===== config.mk =====
export PLATFORM = ihp-sg13g2
export DESIGN_NAME = seq_detector_cfg_flat
export DESIGN_NICKNAME = d
export VERILOG_FILES = /design/src/rtl/seq_detector_cfg_if.sv /design/src/rtl/seq_detector_cfg.sv /design/src/flat_wrapper.sv
export SDC_FILE = /design/constraint.sdc
export NUM_CORES = 1
export LEC_CHECK = 0
export BUFFER_PORTS_ARGS = -buffer_cell sg13g2_buf_4
export CORE_MARGIN = 24
export CORE_UTILIZATION = 45
export CTS_CLUSTER_SIZE = 5
export DETAILED_ROUTE_END_ITERATION = 7
export GPL_TIMING_DRIVEN = 1
export PLACE_DENSITY = 0.66
export RECOVER_POWER = 25
export SETUP_SLACK_MARGIN = 0.02
export SLEW_MARGIN = 10
export SYNTH_ARGS = -nofsm -noshare
export SYNTH_HDL_FRONTEND = slang
export SYNTH_SLANG_ARGS = --single-unit

===== constraint.sdc =====
create_clock -name clk -period 3.5 [get_ports clk]
set_input_delay 0.175 -clock clk [delete_from_list [all_inputs] [get_ports clk]]
set_output_delay 0.175 -clock clk [all_outputs]
set_load 0.005 [all_outputs]

===== src/rtl/seq_detector_cfg_if.sv =====
// Bundle of config, serial-data and result signals for seq_detector_cfg.
// The master drives configuration and the bit stream; the slave returns y and match_count.
interface seq_detector_cfg_if #(
    parameter int MAX_LEN = 8,
    parameter int CNT_W   = 8
);
    localparam int LEN_W = $clog2(MAX_LEN + 1);

    logic               cfg_load;
    logic [MAX_LEN-1:0] cfg_pattern;
    logic [LEN_W-1:0]   cfg_len;
    logic               cfg_overlap;
    logic               cnt_clr;
    logic               x;
    logic               x_valid;
    logic               y;
    logic [CNT_W-1:0]   match_count;

    modport master (
        output cfg_load, cfg_pattern, cfg_len, cfg_overlap, cnt_clr, x, x_valid,
        input  y, match_count
    );

    modport slave (
        input  cfg_load, cfg_pattern, cfg_len, cfg_overlap, cnt_clr, x, x_valid,
        output y, match_count
    );
endinterface


===== src/rtl/seq_detector_cfg.sv =====
// Run-time configurable serial pattern detector with gapped input, overlap control
// and a saturating match counter.
module seq_detector_cfg #(
    parameter int                 MAX_LEN     = 8,
    parameter int                 CNT_W       = 8,
    parameter logic [MAX_LEN-1:0] DEF_PATTERN = MAX_LEN'('b1011),
    parameter int                 DEF_LEN     = 4,
    parameter bit                 DEF_OVERLAP = 1'b1
) (
    input logic               clk,
    input logic               rst,
    seq_detector_cfg_if.slave bus
);
    localparam int               LEN_W     = $clog2(MAX_LEN + 1);
    localparam logic [LEN_W-1:0] MAX_LEN_L = LEN_W'(MAX_LEN);

    logic [MAX_LEN-1:0] pat_q;
    logic [LEN_W-1:0]   len_q;
    logic               ovl_q;
    logic [MAX_LEN-1:0] hist_q;
    logic [LEN_W-1:0]   fill_q;
    logic               y_q;
    logic [CNT_W-1:0]   cnt_q;

    logic [MAX_LEN-1:0] hist_nxt;
    logic [MAX_LEN-1:0] len_mask;
    logic [LEN_W-1:0]   fill_inc;
    logic [LEN_W-1:0]   len_clamped;
    logic               enough;
    logic               hit;

    always_comb begin
        hist_nxt = {hist_q[MAX_LEN-2:0], bus.x};
        // Ones in the low len_q positions; len_q == MAX_LEN yields all ones.
        len_mask = ~({MAX_LEN{1'b1}} << len_q);
        fill_inc = (fill_q == MAX_LEN_L) ? fill_q : fill_q + LEN_W'(1);
        enough   = ({1'b0, fill_q} + (LEN_W + 1)'(1)) >= {1'b0, len_q};
        hit      = bus.x_valid && !bus.cfg_load && enough
                   && (((hist_nxt ^ pat_q) & len_mask) == '0);

        if (bus.cfg_len == '0)
            len_clamped = LEN_W'(1);
        else if (bus.cfg_len > MAX_LEN_L)
            len_clamped = MAX_LEN_L;
        else
            len_clamped = bus.cfg_len;
    end

    always_ff @(posedge clk) begin
        if (!rst) begin
            pat_q  <= DEF_PATTERN;
            len_q  <= LEN_W'(DEF_LEN);
            ovl_q  <= DEF_OVERLAP;
            hist_q <= '0;
            fill_q <= '0;
            y_q    <= 1'b0;
            cnt_q  <= '0;
        end else begin
            y_q <= 1'b0;
            if (bus.cfg_load) begin
                pat_q  <= bus.cfg_pattern;
                len_q  <= len_clamped;
                ovl_q  <= bus.cfg_overlap;
                hist_q <= '0;
                fill_q <= '0;
            end else if (bus.x_valid) begin
                hist_q <= hist_nxt;
                // Non-overlap mode forgets consumed bits by restarting the fill count.
                fill_q <= (hit && !ovl_q) ? '0 : fill_inc;
                y_q    <= hit;
            end

            if (bus.cnt_clr)
                cnt_q <= '0;
            else if (hit && (cnt_q != '1))
                cnt_q <= cnt_q + CNT_W'(1);
        end
    end

    assign bus.y           = y_q;
    assign bus.match_count = cnt_q;
endmodule


===== src/flat_wrapper.sv =====
// flat-port wrapper written by rule: the top's interface ports become plain ports
module seq_detector_cfg_flat 
#(
    parameter int                 MAX_LEN     = 8,
    parameter int                 CNT_W       = 8,
    parameter logic [MAX_LEN-1:0] DEF_PATTERN = MAX_LEN'('b1011),
    parameter int                 DEF_LEN     = 4,
    parameter bit                 DEF_OVERLAP = 1'b1
)
  (clk, rst, bus_cfg_load, bus_cfg_pattern, bus_cfg_len, bus_cfg_overlap, bus_cnt_clr, bus_x, bus_x_valid, bus_y, bus_match_count);
  seq_detector_cfg_if #(.MAX_LEN(MAX_LEN), .CNT_W(CNT_W)) bus_i ();
  input logic clk;
  input logic rst;
  input wire logic [$bits(bus_i.cfg_load)-1:0] bus_cfg_load;
  input wire logic [$bits(bus_i.cfg_pattern)-1:0] bus_cfg_pattern;
  input wire logic [$bits(bus_i.cfg_len)-1:0] bus_cfg_len;
  input wire logic [$bits(bus_i.cfg_overlap)-1:0] bus_cfg_overlap;
  input wire logic [$bits(bus_i.cnt_clr)-1:0] bus_cnt_clr;
  input wire logic [$bits(bus_i.x)-1:0] bus_x;
  input wire logic [$bits(bus_i.x_valid)-1:0] bus_x_valid;
  output wire logic [$bits(bus_i.y)-1:0] bus_y;
  output wire logic [$bits(bus_i.match_count)-1:0] bus_match_count;
  assign bus_i.cfg_load = bus_cfg_load;
  assign bus_i.cfg_pattern = bus_cfg_pattern;
  assign bus_i.cfg_len = bus_cfg_len;
  assign bus_i.cfg_overlap = bus_cfg_overlap;
  assign bus_i.cnt_clr = bus_cnt_clr;
  assign bus_i.x = bus_x;
  assign bus_i.x_valid = bus_x_valid;
  assign bus_y = bus_i.y;
  assign bus_match_count = bus_i.match_count;
  seq_detector_cfg #(.MAX_LEN(MAX_LEN), .CNT_W(CNT_W), .DEF_PATTERN(DEF_PATTERN), .DEF_LEN(DEF_LEN), .DEF_OVERLAP(DEF_OVERLAP)) u_core (.clk(clk), .rst(rst), .bus(bus_i));
endmodule

### Word level (Yosys, flattened, before mapping)

Index checks and enable logic that the tools add are counted.

* register bits: 33
* bits of input ports: 19

* add/sub/neg operators: 3
* $lt $le $gt $ge: 2
* eq/ne operators: 3
* shift operators: 1
* multiplexer cells: 4
* bitwise gates (word level): 5
* reduce and logical (&&, ||, !) cells: 13

Operators with widths (number)
* 2-to-1 mux 4 bit: 4
* adder 8 x 1 -> 8 bit, second input constant: 1
* bitwise AND 8 bit: 1
* logical NOT 8 bit: 1
* != test 8 bit, second input constant: 1
* NOT 8 bit: 1
* << shifter 8 x 4 -> 8 bit, first input constant: 1
* bitwise XOR 8 bit: 1
* adder 4 x 1 -> 5 bit, second input constant: 1
* greater-or-equal comparator 5 x 4 -> 1 bit: 1
* logical AND 1 bit: 5
* adder 4 x 1 -> 4 bit, second input constant: 1
* equality test 4 bit, second input constant: 1
* greater-than comparator 4 bit, second input constant: 1
* logical NOT 4 bit: 1
* OR reduction 2 bit: 2
* OR reduction 3 bit: 1
* logical NOT 1 bit: 2
* != test 2 bit, second input constant: 1
* NOT 1 bit: 2
* AND reduction 2 bit: 1

### Logic depth before layout (Yosys ltp)

Gate-level depths: netlist of the first run.

* depth after elaboration: 8
* gate-level depth with buffers: 8
* gate-level depth less buffers: 6

### Worst setup path before layout of the first run

No wires, ideal clock.

* kind: register to register
* start point: register u_core.fill_q[1]
* end point: register u_core.cnt_q[3] (netlist: u_core.bus.match_count[3])
* data arrival time: 1.082 ns
* setup slack: 2.291 ns
* cell stages (with the launch flop): 8
* buffers on the path: 1
* cells stage by stage: dfrbpq_1 nand3_1 o21ai_1 nand4_1 or4_1 buf_4 or3_2 a21oi_1

* cells in the longest elaborated chain, start to end: 5

Ends and longest elaborated chain
* start, declared: line seq_detector_cfg.sv:21 `logic [LEN_W-1:0] fill_q;`
* start signal, assigned: line seq_detector_cfg.sv:69 `fill_q <= (hit && !ovl_q) ? '0 : fill_inc;`
* adder 4 x 1 -> 5 bit: line seq_detector_cfg.sv:37 `enough = ({1'b0, fill_q} + (LEN_W + 1)'(1)) >= {1'b0, len_q};`
* greater-or-equal comparator 5 x 4 -> 1 bit: line seq_detector_cfg.sv:37
* logical AND 1 bit: line seq_detector_cfg.sv:38 `hit = bus.x_valid && !bus.cfg_load && enough`
* logical AND 1 bit: line seq_detector_cfg.sv:39 `&& (((hist_nxt ^ pat_q) & len_mask) == '0);`
* logical AND 1 bit: line seq_detector_cfg.sv:75 `else if (hit && (cnt_q != '1))`
* end signal, assigned: line seq_detector_cfg.sv:76 `cnt_q <= cnt_q + CNT_W'(1);`
* end, declared: line seq_detector_cfg.sv:23 `logic [CNT_W-1:0] cnt_q;`

No other way between the ends.
A chain may end at the register's enable or synchronous reset.

### Final worst setup path of the first run

* start point: register u_core.fill_q[1]
* end point: register u_core.cnt_q[2] (netlist: u_core.bus.match_count[2])

Same word-level chain as after synthesis.

==> impl_metrics.env, run 1 <==
export IMPL_finalCritPeriodShare=0.4665
export IMPL_setup_viol=0
export IMPL_ios=28
export IMPL_drive_gt1_frac=0.1471
export IMPL_fp_coreArea_sq_mm=0.006706
export IMPL_end_kind="flip-flop"
export IMPL_place_congestion=0.4842
export IMPL_p_seq_frac=0.683
export IMPL_clkTransAtPathRegs_ps=40
export IMPL_yosysSeqAreaShare=0.5009
export IMPL_first_iter_violations=55
export IMPL_drv_fanout=0
export IMPL_ctsLongestPathBuffers=2
export IMPL_p_switching_uw=123.4
export IMPL_rsz0062_at_grt="false"
export IMPL_crit_fanout=8
export IMPL_insertion_delay_ps=220
export IMPL_dr_wl_metal4_microns=36
export IMPL_rows=21
export IMPL_fin_crit_ps=1633
export IMPL_n_antenna_cell=0
export IMPL_htree_levels=3
export IMPL_clkSinkCount=33
export IMPL_overflow=0
export IMPL_portBuffers=27
export IMPL_crit_arrival_ps=1720
export IMPL_die_area_sq_mm=0.01761
export IMPL_cp_required_ps=3580
export IMPL_numCtsBuffers=9
export IMPL_setup_tns_ps=0
export IMPL_p_clk_frac=0.253
export IMPL_area_growth_pct=23.10
export IMPL_final_common_cell="buf_4"
export IMPL_p_leak_uw=0.1836
export IMPL_initial_utilization=0.4813
export IMPL_synth_cell_types=31
export IMPL_path_class="reg -> reg"
export IMPL_min_path_type="in -> reg"
export IMPL_grt_max_degree=9
export IMPL_die_w_microns=132.7
export IMPL_firstDrtPassIters=4
export IMPL_internal_power_uw=642.1
export IMPL_vias_per_cell=5.254
export IMPL_maxCapViolCount=0
export IMPL_cts_tree="done"
export IMPL_syn_area_sq_mm=0.003228
export IMPL_syn_area_per_cell_sq_um=16.55
export IMPL_tightest_slew_ps=225.5
export IMPL_start_kind="flip-flop"
export IMPL_grt_usage=0.04731
export IMPL_taps=0
export IMPL_vias=1429
export IMPL_status="complete, no violations"
export IMPL_timing_slew_headroom=0.9101
export IMPL_wl_per_cell_microns=20.35
export IMPL_cts_root_buf="buf_4"
export IMPL_cts_resized=0
export IMPL_final_cell_mix="buf_4 (34), dfrbpq_1 (33), tiehi (33)"
export IMPL_cellPowerDensity_mw_per_mm2=192.7
export IMPL_dpl_cell_area_sq_mm=0.003821
export IMPL_ys_seq_elements=33
export IMPL_design_area_sq_mm=0.003974
export IMPL_r2r_slack_ps=1870
export IMPL_netlist_instances=195
export IMPL_final_nets=286
export IMPL_peakVddDrop_uv=1902
export IMPL_hold_ws_ps=129.7
export IMPL_die_h_microns=132.7
export IMPL_cts_setup_buffers=0
export IMPL_finalHoldViolations=0
export IMPL_drc=0
export IMPL_hold_buffers=0
export IMPL_antenna_found_initial=0
export IMPL_swShare=0.1611
export IMPL_max_freq_ghz=0.6125
export IMPL_first_global_vias=1524
export IMPL_postRouteWirelength_microns=5535
export IMPL_hpwl_microns=4311
export IMPL_routedLengthmetal2_microns=2841
export IMPL_yosysWarnings=1
export IMPL_power_frac_comb=0.064
export IMPL_fin_worst_skew_ps=4.581
export IMPL_final_antenna_net_count=0
export IMPL_slew_violations=0
export IMPL_grt_pass1_wl_microns=9230
export IMPL_wl_metal3_microns=2657
==> cell usage after synthesis <==
cell type / number / area (sq um)
nor2_1: 5 / 36.29
and4_1: 1 / 14.52
dfrbpq_1: 33 / 1617
xor2_1: 8 / 116.1
buf_1: 5 / 36.29
nand2b_1: 11 / 99.79
buf_16: 1 / 45.36
a22oi_1: 4 / 43.39
nor3_1: 2 / 18.14
nor4_1: 1 / 10.89
and3_1: 1 / 12.70
a21oi_1: 18 / 163.3
xnor2_1: 1 / 14.52
nand4_1: 5 / 54.43
or4_1: 1 / 14.52
a221oi_1: 1 / 14.52
tiehi: 1 / 7.258
or2_1: 3 / 27.22
and2_1: 11 / 99.79
o21ai_1: 18 / 163.3
nor2_2: 1 / 10.89
mux2_1: 7 / 127.0
or3_1: 1 / 12.70
nand3b_1: 1 / 12.70
inv_1: 6 / 32.66
nand2_1: 24 / 174.2
or3_2: 5 / 72.58
nor2b_1: 6 / 54.43
buf_4: 1 / 14.52
nand3_1: 11 / 99.79
inv_2: 1 / 7.258
==> critical path, stage by stage, from the launching register on <==
cell and delay (ps):
dfrbpq_1 260, nand3_1 140, o21ai_1 130, nand4_1 130, or4_1 260, buf_1 140
buf_1 150, or3_2 200, a21oi_1 90
==> layout make-up <==
cell class | instances | area (sq um)
timing repair buffer | 36 | 442.7
clock buffer | 9 | 130.6
fill | 395 | 2732
inverter | 7 | 38.10
clock inverter | 7 | 38.10
sequential | 33 | 1617
tie | 33 | 239.5
multi-input combinational | 147 | 1468
==> sequential cells by signal, summed over array words and instances, names as in the netlist <==
name and count:
u_core.bus.y 1, u_core.len_q 4, u_core.fill_q 4, u_core.pat_q 8
u_core.ovl_q 1, u_core.bus.match_count 8, u_core.hist_q 7
==> metal layers <==
layer | vias up | part of all wire | global-route usage
Metal1 | 817 | - | -
Metal2 | 597 | 0.51 | 0.1115
Metal3 | 15 | 0.48 | 0.08095
Metal4 | 0 | 0.0065 | 0
Metal5 | - | 0 | 0
==> path summary, 6_finish.rpt <==
check                                                    from                                     end  cells after the start
worst min register to register  u_core.hist_q[6]$_SDFFE_PP0P_           u_core.hist_q[6]$_SDFFE_PP0P_                      2
worst min-delay path                                    bus_x           u_core.hist_q[0]$_SDFFE_PP0P_                      3
worst max-delay path            u_core.fill_q[1]$_SDFFE_PP0P_  u_core.bus.match_count[2]$_SDFFE_PP0P_                      8
worst max register to register  u_core.fill_q[1]$_SDFFE_PP0P_  u_core.bus.match_count[2]$_SDFFE_PP0P_                      8
==> cells by family after synthesis <==
family | after synthesis | share of synthesized area
other | 1 | 0.002249
and+or+nand+nor | 90 | 0.2558
DFF | 33 | 0.5009
AOI/OAI and AO/OA | 41 | 0.1191
muxes | 7 | 0.03935
xor gates and xnor gates | 9 | 0.04047
buffers and inverters | 14 | 0.04216
==> stage by stage <==
step | total power (uW) | utilization | setup slack (ps) | instances
final | 765.7 | 0.5925 | 1867 | 272
after global routing | 799.1 | 0.5925 | 1739 | 272
after CTS | 770.9 | 0.5950 | 1852 | 272
after detailed placement | 578.1 | 0.5698 | 1871 | 256
after global placement | 577.1 | 0.5698 | 1944 | 256
after floorplan | 558.3 | - | 2291 | 227
==> power by group through the flow <==
stage	registers, uW	logic, uW	clock network [uW]
finish	523	48.7	194
global route	523	54.5	221
CTS	523	49.2	199
detailed placement	529	49.1	0
global placement	529	48.4	0
floorplan	526	31.9	0
Note: power is estimated with default switching activity, not from simulation.
==> run 2: changes to the inputs <==
--- a/config.mk
+++ b/config.mk
@@ -5,6 +5,7 @@
 export SDC_FILE = /design/constraint.sdc
 export NUM_CORES = 1
 export LEC_CHECK = 0
+export ABC_AREA = 1
 export BUFFER_PORTS_ARGS = -buffer_cell sg13g2_buf_4
 export CORE_MARGIN = 24
 export CORE_UTILIZATION = 45
==> constraint.sdc (replaced) <==
create_clock -name clk -period 1.6 [get_ports clk]
set_input_delay 0.08 -clock clk [delete_from_list [all_inputs] [get_ports clk]]
set_output_delay 0.08 -clock clk [all_outputs]
set_load 0.005 [all_outputs]
==> run 2 against run 1 <==
Net effect: area after synthesis fell by 0.11%; via count rose by 3.9%; non-clock buffer count did not move; critical path depth rose by 5; fmax rose by 30%; register-to-register slack got worse by 1500 ps; first-iteration DRC count rose by 40%; utilization rose by 1.2 points; count of clock-buffer cells in the layout did not move; clock power rose by 120%; combinational power rose to 2.6 times the previous value; synthesized cell count rose by 13%.
==> impl_metrics.env, run 2 <==
export IMPL_yosys_area_top_type="dfrbpq_1"
export IMPL_final_nets=315
export IMPL_numCtsBuffers=9
export IMPL_maxCapViolCount=0
export IMPL_hpwl_microns=4612
export IMPL_overflow=0
export IMPL_setup_viol=0
export IMPL_ctsLongestPathBuffers=2
export IMPL_postRouteWirelength_microns=5779
export IMPL_fp_coreArea_sq_mm=0.006706
export IMPL_die_h_microns=132.6
export IMPL_vias=1485
export IMPL_clkTransAtPathRegs_ps=40
export IMPL_drc=0
export IMPL_cts_root_buf="buf_4"
export IMPL_min_path_type="in -> reg"
export IMPL_ys_top_cells_by_count="dfrbpq_1 (33), nand2_1 (33), a21oi_1 (31), inv_1 (30), o21ai_1 (20)"
export IMPL_fin_crit_ps=1260
export IMPL_drv_fanout=0
export IMPL_first_global_vias=1564
export IMPL_grt_pass1_wl_microns=9345
export IMPL_setup_tns_ps=0
export IMPL_grt_usage=0.04896
export IMPL_rsz0062_at_grt="false"
export IMPL_cts_setup_buffers=0
export IMPL_insertion_delay_ps=220
export IMPL_area_growth_pct=25.83
export IMPL_clkSinkCount=33
export IMPL_ys_top_cells_by_area="dfrbpq_1 (50%), a21oi_1 (8.7%), nand2_1 (7.4%), o21ai_1 (5.6%), inv_1 (5.1%)"
export IMPL_peakVddDrop_uv=3356
export IMPL_cp_required_ps=1710
export IMPL_dpl_cell_area_sq_mm=0.003870
export IMPL_routedLengthmetal2_microns=3463
export IMPL_antenna_found_initial=0
export IMPL_synthFlopType="dfrbpq_1"
export IMPL_slew_violations=0
export IMPL_final_common_cell="inv_1"
export IMPL_netlist_instances=221
export IMPL_start_kind="flip-flop"
export IMPL_cts_tree="done"
export IMPL_die_area_sq_mm=0.01759
export IMPL_fin_worst_skew_ps=4.051
export IMPL_design_area_sq_mm=0.004057
export IMPL_tightest_slew_ps=242.3
export IMPL_crit_arrival_ps=1370
export IMPL_first_iter_violations=77
export IMPL_vias_per_cell=4.934
export IMPL_wl_metal3_microns=2265
export IMPL_grt_max_degree=9
export IMPL_wl_per_cell_microns=19.20
export IMPL_taps=0
export IMPL_p_leak_uw=0.1771
export IMPL_status="complete, no violations"
export IMPL_htree_levels=3
export IMPL_timing_slew_headroom=0.9034
export IMPL_yosysSeqAreaShare=0.5014
export IMPL_ys_seq_elements=33
export IMPL_finalCritPeriodShare=0.7872
export IMPL_ios=28
export IMPL_drive_gt1_frac=0.1794
export IMPL_yosys_area_top_type_share=0.5014
export IMPL_place_congestion=0.4662
export IMPL_cellPowerDensity_mw_per_mm2=420.0
export IMPL_rows=21
export IMPL_finalHoldViolations=0
export IMPL_portBuffers=27
export IMPL_max_freq_ghz=0.7940
export IMPL_final_antenna_net_count=0
export IMPL_yosysWarnings=1
export IMPL_syn_area_per_cell_sq_um=14.59
export IMPL_syn_area_sq_mm=0.003224
export IMPL_crit_fanout=6
export IMPL_firstDrtPassIters=4
export IMPL_synth_cell_types=24
export IMPL_end_kind="flip-flop"
export IMPL_initial_utilization=0.4808
export IMPL_dr_wl_metal4_microns=50
export IMPL_n_antenna_cell=0
export IMPL_die_w_microns=132.6
export IMPL_path_class="reg -> reg"
export IMPL_final_cell_mix="inv_1 (37), buf_4 (34), nand2_1 (33), dfrbpq_1 (33), tiehi (33)"
-- run 2: changes by cell type after synthesis, moves of 9 or more --
cell and delta:
a21oi_1 +13, and2_1 -11, inv_1 +24, nand2_1 +9
nand2b_1 -9, nor2_1 +13
-- run 2: stage by stage --
| step | setup slack, ps | instances | power (uW) | utilization | hold WS (ps) |
|---|---|---|---|---|---|
| floorplan | 541.2 | 253 | 1238 | - | 149.0 |
| global placement | 381.8 | 283 | 1287 | 0.5771 | 244.0 |
| detailed placement | 355.3 | 283 | 1289 | 0.5771 | 247.9 |
| CTS | 331.5 | 299 | 1713 | 0.6023 | 7.622 |
| global route | 203.6 | 301 | 1779 | 0.6050 | 11.82 |
| finish | 340.5 | 301 | 1704 | 0.6050 | 24.65 |
-- run 2: layout make-up --
cell class,instances,area [sq um]
clock buffers,9,130.6
inverters,33,188.7
repair buffers,36,460.9
tie cells,33,239.5
multi-input cells,150,1383
flip-flops and latches,33,1617
clock inverters,7,38.10
fillers,404,2649
-- run 2: path summary, 6_finish.rpt --
check | startpoint | to | slack (ps) | cells past startpoint
worst min-delay path | bus_cfg_pattern[4] | u_core.pat_q[4]$_SDFFE_PN0P_ | 20 | 3
worst max-delay path | u_core.fill_q[2]$_SDFFE_PP0P_ | u_core.bus.match_count[1]$_SDFFE_PP0P_ | 340 | 13
worst min register to register | u_core.ovl_q$_SDFFE_PN1P_ | u_core.ovl_q$_SDFFE_PN1P_ | 300 | 2
worst max register to register | u_core.fill_q[2]$_SDFFE_PP0P_ | u_core.bus.match_count[1]$_SDFFE_PP0P_ | 340 | 13
-- run 2: routing by layer --
| layer | global-route usage | vias up | share of wire |
|---|---|---|---|
| Metal5 | 0 | - | 0 |
| Metal4 | 0 | 0 | 0.0087 |
| Metal3 | 0.07672 | 11 | 0.39 |
| Metal2 | 0.1245 | 610 | 0.60 |
| Metal1 | - | 864 | - |
-- run 2: cells by family after synthesis --
family / after synthesis / share of synthesized area
other: 1 / 0.002251
AND/OR/NAND/NOR: 85 / 0.2257
flip-flops: 33 / 0.5014
buffers and inverters: 37 / 0.06753
XOR/XNOR: 11 / 0.04952
AO/OA/AOI/OAI: 54 / 0.1536
-- run 2: what timing repair did --
action	CTS	global route
endpoints found under the setup margin	0	0
hold buffers	0	2
resized for setup	0	0
hold endpoints to repair	0	2
-- run 2: power by group --
group / internal [uW] / total [uW] / switching, uW
clock: 219 / 425 / 207
sequential: 1140 / 1150 / 14.5
combinational: 55.8 / 127 / 71.3
total: 1410 / 1700 / 292
-- run 2: worst max-delay path: stages (launching register included) --
cell and delay [ps]:
dfrbpq_1 240, nand3_1 190, nand2_2 80, nor2_2 40, nor2_2 70, nand2_2 60
nand2_2 40, nand2_2 60, inv_2 40, nand2_2 110, inv_4 60, nand2b_2 50
nand2_1 50, nor2_2 30
==> run 3: changes to the inputs <==
--- a/config.mk
+++ b/config.mk
@@ -12,7 +12,7 @@
 export CTS_CLUSTER_SIZE = 5
 export DETAILED_ROUTE_END_ITERATION = 7
 export GPL_TIMING_DRIVEN = 1
-export PLACE_DENSITY = 0.66
+export PLACE_DENSITY = 0.69
 export RECOVER_POWER = 25
 export SETUP_SLACK_MARGIN = 0.02
 export SLEW_MARGIN = 10
==> constraint.sdc (replaced) <==
create_clock -name clk -period 1.05 [get_ports clk]
set_input_delay 0.0525 -clock clk [delete_from_list [all_inputs] [get_ports clk]]
set_output_delay 0.0525 -clock clk [all_outputs]
set_load 0.005 [all_outputs]
==> run 3 against run 2 <==
Net effect: the run now ends with negative setup slack unresolved; global-route usage grew 0.37 points; fmax is 6.1% higher; routed wire length grew 8.3%; combinational power up 99%; cell area is 14% higher; worst hold slack worse by 1.0 ps; count of clock-buffer cells in the layout stayed put; power rose by 56%; non-clock buffer count is 53 higher; via count rose by 14%; first-iteration DRC count shrank 10%; flip-flop and latch count unchanged; critical endpoint is now u_core.bus.match_count[5]$_SDFFE_PP0P_; largest cell class unchanged.
==> impl_metrics.env, run 3 (same netlist as run 2, synthesis figures left out) <==
export IMPL_clkTransAtPathRegs_ps=40
export IMPL_grt_usage=0.05267
export IMPL_setup_tns_ps=-1261
export IMPL_instances_no_fill=354
export IMPL_first_global_vias=1769
export IMPL_end_kind="flip-flop"
export IMPL_hpwl_microns=4712
export IMPL_fin_worst_skew_ps=4.818
export IMPL_setup_viol=12
export IMPL_timing_slew_headroom=0.9349
export IMPL_layout_setup_ws_ps=-137.2
export IMPL_p_leak_uw=0.1541
export IMPL_min_path_type="in -> reg"
export IMPL_rsz0062_at_grt="true"
export IMPL_ios=28
export IMPL_rows=21
export IMPL_htree_levels=3
export IMPL_final_nets=368
export IMPL_cts_root_buf="buf_4"
export IMPL_drc=0
export IMPL_fin_util=0.6880
export IMPL_cp_required_ps=1150
export IMPL_wl_per_cell_microns=17.68
export IMPL_tightest_slew_ps=163.1
export IMPL_first_iter_violations=69
export IMPL_postRouteWirelength_microns=6257
export IMPL_die_area_sq_mm=0.01759
export IMPL_grt_max_degree=9
export IMPL_cellPowerDensity_mw_per_mm2=576.1
export IMPL_grt_pass1_wl_microns=10260
export IMPL_vias=1700
export IMPL_clkSinkCount=33
export IMPL_dpl_worst_slack_ps=-115.4
export IMPL_firstDrtPassIters=4
export IMPL_final_antenna_net_count=0
export IMPL_drv_fanout=0
export IMPL_initial_utilization=0.4808
export IMPL_drive_gt1_frac=0.2062
export IMPL_numCtsBuffers=9
export IMPL_die_h_microns=132.6
export IMPL_vias_per_cell=4.802
export IMPL_violations="negative setup slack"
export IMPL_final_cell_mix="buf_1 (48), inv_1 (37), buf_4 (34)"
export IMPL_maxCapViolCount=0
export IMPL_n_antenna_cell=0
export IMPL_antenna_found_initial=0
export IMPL_ctsLongestPathBuffers=2
export IMPL_portBuffers=27
export IMPL_power_total_uw=2658
export IMPL_dpl_cell_count=324
export IMPL_crit_arrival_ps=1290
export IMPL_crit_fanout=5
export IMPL_slew_violations=0
export IMPL_place_congestion=0.4692
export IMPL_path_class="reg -> reg"
export IMPL_fp_coreArea_sq_mm=0.006706
export IMPL_finalCritPeriodShare=1.131
export IMPL_start_kind="flip-flop"
export IMPL_peakVddDrop_uv=4955
export IMPL_die_w_microns=132.6
export IMPL_routedLengthmetal2_microns=3607
export IMPL_fin_crit_ps=1187
export IMPL_cts_tree="done"
export IMPL_overflow=0
export IMPL_finalHoldViolations=0
export IMPL_area_growth_pct=43.11
export IMPL_status="complete, but fails checks"
export IMPL_final_common_cell="buf_1"
export IMPL_wl_metal3_microns=2515
export IMPL_taps=0
export IMPL_max_freq_ghz=0.8423
export IMPL_insertion_delay_ps=230
export IMPL_dr_wl_metal4_microns=134
-- run 3: changes by cell type in the layout (fill, tap and decap cells not counted), moves of 2 or more --
cell | previous run | this run
a21oi_1 | 31 | 28
a21oi_2 | 0 | 3
buf_1 | 9 | 48
buf_2 | 0 | 2
dfrbpq_1 | 33 | 28
dfrbpq_2 | 0 | 5
dlygate4sd2_1 | 0 | 3
dlygate4sd3_1 | 2 | 10
nand2_1 | 33 | 26
nand2_2 | 7 | 14
-- run 3: worst max-delay path, stage by stage (launching register included) --
cell and delay, ps:
dfrbpq_2 200, nor2_2 100, nand2_2 60, nand2_1 40
nor2b_2 110, nand2_2 60, nor2_2 70, nand2_2 70
inv_2 40, nand2_2 120, buf_1 100, nand2_1 30
a21oi_1 60
-- run 3: layout make-up --
class                   instances  area [sq um]
clock buffers                   9         130.6
clock inverters                 7         38.10
fillers                       354          2092
inverters                      33         188.7
multi-input cells             150          1432
flip-flops and latches         33          1626
tie cells                      33         239.5
repair buffers                 89         959.8
-- run 3: path summary, 6_finish.rpt --
kind | end | cells after the start | slack (ps) | from
setup / recovery | u_core.bus.match_count[5]$_SDFFE_PP0P_ | 12 | -140 | u_core.len_q[3]$_SDFFE_PN0P_
hold / removal | u_core.ovl_q$_SDFFE_PN1P_ | 2 | 20 | bus_cfg_load
setup reg to reg | u_core.bus.match_count[5]$_SDFFE_PP0P_ | 12 | -140 | u_core.len_q[3]$_SDFFE_PN0P_
hold reg to reg | u_core.pat_q[3]$_SDFFE_PN1P_ | 2 | 300 | u_core.pat_q[3]$_SDFFE_PN1P_
-- run 3: power breakdown --
group / internal (uW) / switching (uW)
registers: 1730 / 17.4
clock network: 334 / 319
logic: 124 / 129
total: 2190 / 466
-- run 3: layer usage --
| metal | vias to the layer above | track usage | share of wire |
|---|---|---|---|
| Metal2 | 701 | 0.1352 | 0.58 |
| Metal5 | - | 0 | 0 |
| Metal1 | 969 | - | - |
| Metal3 | 30 | 0.08155 | 0.40 |
| Metal4 | 0 | 0 | 0.021 |
-- run 3: what timing repair did --
action | CTS | global route
resized for setup | 8 | 6
endpoints found under the hold margin | 8 | 0
pin swaps | 8 | 5
hold buffers | 10 | 0
setup endpoints to repair | 13 | 17
setup buffers | 4 | 1
-- run 3: metrics by stage --
step / area (sq um) / hold slack (ps)
finish: 4614 / 23.61
global route: 4614 / 1.193
CTS: 4580 / 10.79
detailed placement: 4188 / 225.5
global placement: 4188 / 225.5
floorplan: 3471 / 121.5
